<file path="src/rtl/localbus_arbiter.sv">
// Two-master localbus arbiter: round-robin with bounded bus locking and
// one-cycle-latency read-data return routed back to the issuing master.
module localbus_arbiter #(
  parameter int XLEN     = 32,
  parameter int MAX_LOCK = 4
) (
  input  logic            clk,
  input  logic            rst_n,
  input  logic            m0_req,
  input  logic            m1_req,
  input  logic            m0_lock,
  input  logic            m1_lock,
  input  logic [XLEN-1:0] m0_addr,
  input  logic [XLEN-1:0] m1_addr,
  input  logic [XLEN-1:0] m0_wdata,
  input  logic [XLEN-1:0] m1_wdata,
  input  logic [2:0]      m0_we,
  input  logic [2:0]      m1_we,
  output logic            m0_gnt,
  output logic            m1_gnt,
  output logic            m0_rvalid,
  output logic            m1_rvalid,
  output logic [XLEN-1:0] m0_rdata,
  output logic [XLEN-1:0] m1_rdata,
  output logic [XLEN-1:0] bus_addr,
  output logic [XLEN-1:0] bus_wdata,
  output logic [2:0]      bus_we,
  input  logic [XLEN-1:0] bus_rdata
);

  // state | meaning
  // IDLE  | no master was granted in the previous cycle
  // OWN0  | m0 was granted in the previous cycle
  // OWN1  | m1 was granted in the previous cycle
  typedef enum logic [1:0] {
    IDLE = 2'd0,
    OWN0 = 2'd1,
    OWN1 = 2'd2
  } state_t;

  localparam logic [3:0] MAX_CNT = 4'(MAX_LOCK);

  state_t     state_q, state_d;
  logic       last_gnt_q, last_gnt_d;
  logic       lock_q, lock_d;
  logic [3:0] lock_cnt_q, lock_cnt_d;
  logic       rd_pend_q, rd_pend_d;
  logic       rd_owner_q, rd_owner_d;

  logic own_is_m1;
  logic own_req;
  logic other_req;
  logic lock_act;

  always_comb begin
    own_is_m1 = (state_q == OWN1);
    own_req   = own_is_m1 ? m1_req : m0_req;
    other_req = own_is_m1 ? m0_req : m1_req;
    lock_act  = (state_q != IDLE) && lock_q && own_req && (lock_cnt_q < MAX_CNT);

    // Grants are forced low while reset is asserted, even though they are combinational.
    m0_gnt = 1'b0;
    m1_gnt = 1'b0;
    if (rst_n) begin
      if (lock_act) begin
        m0_gnt = !own_is_m1;
        m1_gnt = own_is_m1;
      end else if (m0_req && m1_req) begin
        m0_gnt = last_gnt_q;
        m1_gnt = !last_gnt_q;
      end else begin
        m0_gnt = m0_req;
        m1_gnt = m1_req;
      end
    end

    bus_addr  = '0;
    bus_wdata = '0;
    bus_we    = 3'b000;
    if (m0_gnt) begin
      bus_addr  = m0_addr;
      bus_wdata = m0_wdata;
      bus_we    = m0_we;
    end else if (m1_gnt) begin
      bus_addr  = m1_addr;
      bus_wdata = m1_wdata;
      bus_we    = m1_we;
    end
  end

  always_comb begin
    state_d    = IDLE;
    lock_d     = 1'b0;
    last_gnt_d = last_gnt_q;
    lock_cnt_d = 4'd0;
    rd_pend_d  = 1'b0;
    rd_owner_d = rd_owner_q;

    if (m0_gnt) begin
      state_d    = OWN0;
      lock_d     = m0_lock;
      last_gnt_d = 1'b0;
      rd_pend_d  = (m0_we == 3'b000);
      rd_owner_d = 1'b0;
    end else if (m1_gnt) begin
      state_d    = OWN1;
      lock_d     = m1_lock;
      last_gnt_d = 1'b1;
      rd_pend_d  = (m1_we == 3'b000);
      rd_owner_d = 1'b1;
    end

    // lock_act already guarantees lock_cnt_q < MAX_CNT, so the increment saturates at MAX_CNT.
    if ((m0_gnt || m1_gnt) && lock_act && other_req) begin
      lock_cnt_d = lock_cnt_q + 4'd1;
    end
  end

  always_ff @(posedge clk or negedge rst_n) begin
    if (!rst_n) begin
      state_q    <= IDLE;
      lock_q     <= 1'b0;
      last_gnt_q <= 1'b1;
      lock_cnt_q <= 4'd0;
      rd_pend_q  <= 1'b0;
      rd_owner_q <= 1'b0;
    end else begin
      state_q    <= state_d;
      lock_q     <= lock_d;
      last_gnt_q <= last_gnt_d;
      lock_cnt_q <= lock_cnt_d;
      rd_pend_q  <= rd_pend_d;
      rd_owner_q <= rd_owner_d;
    end
  end

  assign m0_rvalid = rd_pend_q && !rd_owner_q;
  assign m1_rvalid = rd_pend_q && rd_owner_q;
  assign m0_rdata  = bus_rdata;
  assign m1_rdata  = bus_rdata;

endmodule

</file>
<file path="config.mk">
export PLATFORM = ihp-sg13g2
export DESIGN_NAME = localbus_arbiter
export DESIGN_NICKNAME = d
export VERILOG_FILES = /design/src/rtl/localbus_arbiter.sv
export SDC_FILE = /design/constraint.sdc
export NUM_CORES = 1
export LEC_CHECK = 0
export BUFFER_PORTS_ARGS = -buffer_cell sg13g2_buf_2
export CAP_MARGIN = 20
export CORE_UTILIZATION = 34
export CTS_CLUSTER_SIZE = 5
export DETAILED_ROUTE_END_ITERATION = 16
export GPL_ROUTABILITY_DRIVEN = 0
export GPL_TIMING_DRIVEN = 0
export PLACE_DENSITY_LB_ADDON = 0.3
export REMOVE_ABC_BUFFERS = 1
export SKIP_CTS_REPAIR_TIMING = 1
export SYNTH_ARGS = -nofsm -noshare
export SYNTH_HDL_FRONTEND = slang
export SYNTH_SLANG_ARGS = --single-unit
</file>
<file path="constraint.sdc">
create_clock -name clk -period 3 [get_ports clk]
set_input_delay 0.15 -clock clk [delete_from_list [all_inputs] [get_ports clk]]
set_output_delay 0.15 -clock clk [all_outputs]
set_load 0.01 [all_outputs]
</file>
## After elaboration in Yosys (flattened, before gate mapping)

Index checks and enable logic that the tools add are counted.

- Input bits: 172
- Output and inout bits: 135
- Register bits: 10

- Reductions and logical operators: 16
- $lt $le $gt $ge: 1
- Mux-type cells: 23
- Equality and inequality tests: 1
- Add/sub/neg operators: 1

Operators with widths:

| operator | count |
|---|---|
| 32-bit 2-to-1 mux | 4 |
| 1-bit 2-to-1 mux | 14 |
| 1-bit logical AND | 8 |
| 3-bit logical NOT | 2 |
| 3-bit 2-to-1 mux | 2 |
| 4-bit by 1-bit adder with 4-bit output (second input constant) | 1 |
| 4-bit by 3-bit < comparator with 1-bit output (second input constant) | 1 |
| 2-bit 2-to-1 mux | 2 |
| 4-bit 2-to-1 mux | 1 |
| 2-bit nonzero test | 2 |
| 1-bit logical NOT | 3 |
| 2-bit == test (second input constant) | 1 |
| 1-bit logical OR | 1 |

## Longest topological paths before layout

Gate-level depths: netlist of run 1.

- Word-level depth: 10
- Mapped depth: 6

## Worst setup path after synthesis of run 1

No wires, ideal clock.

- Kind: register -> output
- From: register lock_cnt_q[2]
- To: output bus_addr[16]
- Setup slack: 1.972 ns
- Path buffers: 2
- Cell stages (with the launch flop): 7
- Data arrival time: 0.878 ns
- Cell sequence: dfrbpq_1 -> nand3b_1 -> a221oi_1 -> buf_8 -> buf_8 -> and2_1 -> a21o_1

- Word-level cells in the longest chain between the ends: 6

RTL lines:

| what | RTL line | text |
|---|---|---|
| start, declared | 46 | `logic [3:0] lock_cnt_q, lock_cnt_d;` |
| start signal, assigned | 131 | `lock_cnt_q <= lock_cnt_d;` |
| 4-bit by 3-bit < comparator with 1-bit output | 59 | `lock_act = (state_q != IDLE) && lock_q && own_req && (lock_cnt_q < MAX_CNT);` |
| 1-bit logical AND | 59 |  |
| 1-bit 2-to-1 mux | 65 | `if (lock_act) begin` |
| 1-bit 2-to-1 mux | 64 | `if (rst_n) begin` |
| via m1_gnt | 20 | `output logic m1_gnt,` |
| 32-bit 2-to-1 mux | 84 | `end else if (m1_gnt) begin` |
| 32-bit 2-to-1 mux | 80 | `if (m0_gnt) begin` |
| end, declared | 25 | `output logic [XLEN-1:0] bus_addr,` |

The timed path passes the listed nets, and every way through them passes these cells.

## Worst setup path in the final report of run 1

- From: register lock_cnt_q[2]
- To: output bus_wdata[2]

- Word-level cells in the longest chain between the ends: 6

RTL lines:

| what | RTL line | text |
|---|---|---|
| 4-bit by 3-bit < comparator with 1-bit output * | 59 |  |
| 1-bit logical AND * | 59 |  |
| 1-bit 2-to-1 mux | 65 |  |
| 1-bit 2-to-1 mux | 64 |  |
| 32-bit 2-to-1 mux | 84 |  |
| 32-bit 2-to-1 mux * | 80 |  |
| end, declared | 26 | `output logic [XLEN-1:0] bus_wdata,` |

Every way passes the cells marked *; elsewhere a longest branch is shown, timed or not.

==> results of run 1 <==
-- metrics by stage --
stage	power (W)	hold slack (ns)	setup TNS [ns]	setup slack, ns	std cells
2_1_floorplan	0.000275	0.247	0	0.316	175
3_3_place_gp	0.000409	0.268	-58.11	-0.862	385
3_5_place_dp	0.000409	0.274	0	1.14	409
4_1_cts	0.000473	0.169	0	1.08	413
5_1_grt	0.000498	0.167	0	0.920	413
6_report	0.000470	0.170	0	1.15	413
-- placed cells by master, fill, tap and decap left out --
cell / Yosys / routed
nand3_1: 1 / 1
nand3b_1: 1 / 1
nand4_1: 1 / 1
o21ai_1: 1 / 1
nor2b_1: 4 / 4
a221oi_1: 2 / 2
a21o_1: 69 / 69
nor2_1: 5 / 5
dfrbpq_1: 9 / 9
or3_2: 1 / 1
buf_1: 64 / 24
xnor2_1: 1 / 1
or2_1: 1 / 1
nand2_1: 2 / 2
inv_1: 2 / 3
and2_1: 72 / 72
nor3_1: 2 / 2
buf_2: 0 / 210
a21oi_1: 1 / 1
buf_4: 1 / 3
-- worst max path at each step --
stage,end,depth (start not counted),slack [ns],startpoint
floorplan,bus_addr[0],4,0.32,lock_cnt_q[2]
global placement,bus_addr[2],5,-0.86,lock_cnt_q[2]
detailed placement,bus_addr[19],10,1.14,rst_n
CTS,bus_addr[19],8,1.08,lock_cnt_q[2]
global route,bus_addr[15],8,0.92,lock_cnt_q[2]
finish,bus_wdata[2],8,1.15,lock_cnt_q[2]
-- power groups by stage --
| stage | Sequential [W] | Combinational, W | Clock, W |
|---|---|---|---|
| floorplan | 0.000177 | 0.0000983 | 0 |
| global placement | 0.000178 | 0.000232 | 0 |
| detailed placement | 0.000177 | 0.000231 | 0 |
| CTS | 0.000176 | 0.000232 | 0.0000651 |
| global route | 0.000176 | 0.000251 | 0.0000714 |
| finish | 0.000176 | 0.000230 | 0.0000640 |
-- cells by family after synthesis --
family	count (synthesis)
AND/OR/NAND/NOR	90
XOR/XNOR	1
buffers and inverters	82
flip-flops	9
AO/OA/AOI/OAI	73
-- cell type report --
class | instances | area, um^2 | share of cell area
Multi-Input combinational cell | 164 | 1750 | 0.405
Sequential cell | 9 | 441 | 0.102
Clock buffer | 3 | 43.5 | 0.0101
Timing Repair Buffer | 234 | 2080 | 0.480
Inverter | 2 | 10.9 | 0.00251
Clock inverter | 1 | 5.44 | 0.00126
-- registers in the layout, indices dropped and copies added, names as in the netlist --
register and flops:
rd_pend_q 1, lock_cnt_q 3, state_q 2, lock_q 1, last_gnt_q 1, rd_owner_q 1
-- per-layer routing --
| layer | up-vias | global-route usage | share of wire |
|---|---|---|---|
| Metal1 | 1094 | - | - |
| Metal2 | 931 | 0.185 | 0.42 |
| Metal3 | 47 | 0.198 | 0.51 |
| Metal4 | 32 | 0 | 0.0069 |
| Metal5 | - | 0.0288 | 0.069 |
-- critical path: stages, from the launching register on --
cell and delay, ns:
dfrbpq_1 0.18, nand3b_1 0.16, a221oi_1 0.32, buf_1 0.24
buf_1 0.18, buf_1 0.18, and2_1 0.12, a21o_1 0.07
buf_2 0.09
==> metrics.md, run 1 <==
| Metric | Value |
|---|---|
| Hold path cells | 2 |
| Post-synthesis simple-gate area fraction | 0.268 |
| Crit Path Max Fanout | 8 |
| Routed WL | 13900 um |
| # Taps | 0 |
| Metal3 wire length | 7020 um |
| Total Die Area | 0.0168 mm^2 |
| RSZ-0062 raised after global routing | false |
| Req. time, crit path | 2.85 ns |
| Final setup vio count | 0 |
| Die H | 130 um |
| Xor/xnor share of the synthesized area | 0.00478 |
| Initial antenna violation count | 0 |
| CP Launch Type | register |
| CTS sink cnt | 9 |
| Seq pwr share | 0.374 |
| Vias per cell | 5.09 |
| Number of routed nets with antenna violations | 0 |
| Worst min-delay path class | in -> reg |
| Core area | 0.00853 mm^2 |
| Final net count | 586 |
| Ports | 307 |
| Sw Pwr | 0.000128 W |
| Top cells by area, synth | a21o_1 (29%), and2_1 (22%), buf_1 (15%) |
| WHS Endpoint | lock_q |
| Fillers | 525 |
| Seq cells post-synth | 9 |
| RR Endpoint | lock_q |
| Clock Power Share | 0.136 |
| Initial Utilization | 0.356 |
| H-tree depth | 1 |
| Combinational Power Share | 0.490 |
| Pins over their fanout limit | 0 |
| Number of max-cap violations | 0 |
| Status | finished clean |
| Int Pwr | 0.000341 W |
| CTS root buf | buf_4 |
| Cells after synthesis | 255 |
| FF-to-FF Start | lock_cnt_q[2] |
| Die Width | 130 um |
| Post-synthesis cell area | 0.00304 mm^2 |
| Synth unique cells | 20 |
| P&R area growth vs syn | 42.7% |
| Fin crit share | 0.618 |
| Hpwl dp | 12500 um |
| GRT Total Usage | 0.105 |
| # DRC | 0 |
| Vias in the first global route | 2293 |
| DP Area | 0.00428 mm^2 |
| PortBufs | 210 |
| First-pass GRT wire length | 18000 um |
| Switching share of total power | 0.273 |
| Max Freq | 540 MHz |
| Row cnt | 24 |
| Crit end category | output pin |
| Worst slew pin tran | 0.303 ns |
| CP arrival | 1.70 ns |
| Synthesized area per cell | 11.9 um^2 |
| Number of diodes | 0 |
| IR drop worst, VDD | 1.31 mV |
| Hold wc startpoint | m0_lock |
| Wire per inst | 33.5 um |
| Largest net degree at the start of global routing | 9 |
| Share of post-route cells with drive strength above 1 | 0.518 |
| Rel. slew slack | 0.879 |
| CTS tree | done |
| Mux contribution to synthesized area | 0 |
| Worst r2r path cells | 5 |
| Clock transition at path regs | 0.04 ns |
| Ys flop type | dfrbpq_1 |
| Minimum clock period | 1.85 ns |
| Pleak | 294 nW |
| Grt total ovfl | 0 |
| Most common cell in the synthesized netlist | and2_1 |
| Reg2Reg Setup Slack | 1.80 ns |
| Final core occ | 0.508 |
| Finished Cell Area | 0.00433 mm^2 |
| Routed Metal2 length | 5780 um |
| Share of the synthesized area in the top cell type | 0.289 |
| Seq/Total Area, Yosys | 0.145 |
| Largest family of logic cells by synthesized area | compound AO/OA/AOI/OAI gates |
| Metal4 WL post-DR | 96 um |
| WS Path Type | reg -> out |
| Top post-synthesis cells by count | and2_1 (72), a21o_1 (69), buf_1 (64) |
| Syn. warnings | 1 |
| Worst clock skew | 0.000859 ns |
| Complex-gate fraction of the synthesized area | 0.304 |
| Largest area contributor in the netlist | a21o_1 |
| Final hold violations | 0 |
| Clock Path Buffers | 2 |
| DRT iter0 DRCs | 123 |
| Total vias in the final route | 2104 |
| CTS buffer count | 3 |
| Worst skew pair latency | 0.16 ns |
| DR pass1 iterations | 4 |
| Max Slew Vio Count | 0 |
| PD cells | 108 mW/mm^2 |
No activity file was read; power rests on OpenSTA's default activity.
==> inputs of run 2 (changes only) <==
Settings changed: CORE_UTILIZATION 34 to 29.
Clock period 3 ns to 1.5 ns, I/O delays scaled along.
==> run 2 against run 1 <==
First-iteration DRC count up 21%. Sequential power is 100% higher. Critical path depth unchanged. Final cell count grew 0.73%. Count of clock-buffer cells in the layout is the same. Via count increased by 1.6%. Cell area increased by 2.7%. Critical path type unchanged.
==> metrics.md, run 2 (synthesis gave the netlist of run 1 again) <==
| Metric | Value |
|---|---|
| Status | finished clean |
| Commonest non-fill, non-tap cells in the layout | buf_2 (219), and2_1 (72), a21o_1 (69), buf_4 (13), dfrbpq_1 (9) |
| Crit Path Max Fanout | 8 |
| Initial Utilization | 0.304 |
| GRT Total Usage | 0.0926 |
| Vias in the first global route | 2382 |
| CP arrival | 1.33 ns |
| Worst min-delay path class | in -> async |
| Total Die Area | 0.0189 mm^2 |
| Metal3 wire length | 6490 um |
| Max Freq | 710 MHz |
| Pins over their fanout limit | 0 |
| First-pass GRT wire length | 18600 um |
| Number of max-cap violations | 0 |
| RSZ-0062 raised after global routing | true |
| Number of diodes | 0 |
| Routed Metal2 length | 6090 um |
| Max Slew Vio Count | 0 |
| DRT iter0 DRCs | 149 |
| Core area | 0.0100 mm^2 |
| Pleak | 374 nW |
| Crit end category | output pin |
| CTS tree | done |
| Die Width | 137 um |
| H-tree depth | 1 |
| Finished Cell Area | 0.00445 mm^2 |
| Number of routed nets with antenna violations | 0 |
| Grt total ovfl | 0 |
| DP Area | 0.00429 mm^2 |
| Final hold violations | 0 |
| Metal4 WL post-DR | 139 um |
| CTS buffer count | 3 |
| Fin crit share | 0.939 |
| IR drop worst, VDD | 2.63 mV |
| Fillers | 666 |
| PD cells | 215 mW/mm^2 |
| Share of post-route cells with drive strength above 1 | 0.565 |
| Clock Path Buffers | 2 |
| P&R area growth vs syn | 46.5% |
| Row cnt | 26 |
| Req. time, crit path | 1.42 ns |
| Rel. slew slack | 0.921 |
| Worst slew pin tran | 0.199 ns |
| # DRC | 0 |
| Final setup vio count | 0 |
| Initial antenna violation count | 0 |
| Number of flip-flops under the largest register name | 3 |
| Cells after DPL | 410 |
| Worst skew pair latency | 0.16 ns |
| Power, Total | 0.000956 W |
| Finished Layout Cells | 416 |
| CP Launch Type | register |
| # Taps | 0 |
| Wire per inst | 32.9 um |
| Total vias in the final route | 2137 |
| Minimum clock period | 1.41 ns |
| Largest regs | lock_cnt_q: 3 flops, state_q: 2 flops |
| Ports | 307 |
| PortBufs | 210 |
| Largest net degree at the start of global routing | 9 |
| CTS sink cnt | 9 |
| Total negative slack | 0 ns |
| Final net count | 589 |
| Die H | 137 um |
| WS Path Type | reg -> out |
| Worst clock skew | 0.000769 ns |
| Clock transition at path regs | 0.04 ns |
| CTS root buf | buf_4 |
| Largest Register | lock_cnt_q |
| Hpwl dp | 12200 um |
| Vias per cell | 5.14 |
| DR pass1 iterations | 4 |
| Routed WL | 13700 um |
| Most common cell after layout, fill and taps aside | buf_2 |
-- run 2: metrics by stage --
step | setup slack, ns | util | hold WS [ns]
floorplan | -1.13 | - | 0.150
global placement | -2.32 | 0.411 | 0.150
detailed placement | -0.139 | 0.429 | 0.150
CTS | -0.286 | 0.434 | 0.0992
global route | -0.0270 | 0.445 | 0.101
finish | 0.0912 | 0.445 | 0.0999
-- run 2: power by group --
group,switching (W),internal (W),total (W)
combinational,0.000198,0.000280,0.000478
sequential,0.00000626,0.000346,0.000352
clock,0.0000501,0.0000751,0.000126
total,0.000254,0.000701,0.000956
-- run 2: layer usage --
layer,track usage,vias to the layer above,share of wire
Metal4,0.00294,41,0.010
Metal5,0.0258,-,0.072
Metal1,-,1103,-
Metal2,0.176,938,0.44
Metal3,0.163,55,0.47
-- run 2: final cells by class --
type	count	area, um^2	share of cell area
sequential	9	441	0.0991
multi-input combinational	164	1760	0.395
clock inverter	1	5.44	0.00122
inverter	2	10.9	0.00245
timing repair buffer	237	2190	0.492
clock buffer	3	43.5	0.00978
-- run 2: final timing paths --
kind / from / endpoint / slack, ns / cells after the start
worst min-delay path: rst_n / lock_cnt_q[1] / 0.1 / 1
worst max register to register: lock_cnt_q[2] / lock_q / 0.35 / 6
worst max-delay path: lock_cnt_q[2] / bus_wdata[25] / 0.09 / 8
max in group asynchronous: rst_n / rd_owner_q / 1.13 / 2
min in group clk: m0_lock / lock_q / 0.10 / 2
worst min register to register: lock_cnt_q[0] / lock_cnt_q[0] / 0.29 / 1
-- run 2: critical path, cell delays in order, from the launching register on --
cell and delay (ns):
dfrbpq_1 0.20, nand3b_1 0.16, a221oi_1 0.19, buf_2 0.14, buf_4 0.12, buf_4 0.11
and2_1 0.09, a21o_1 0.07, buf_2 0.08
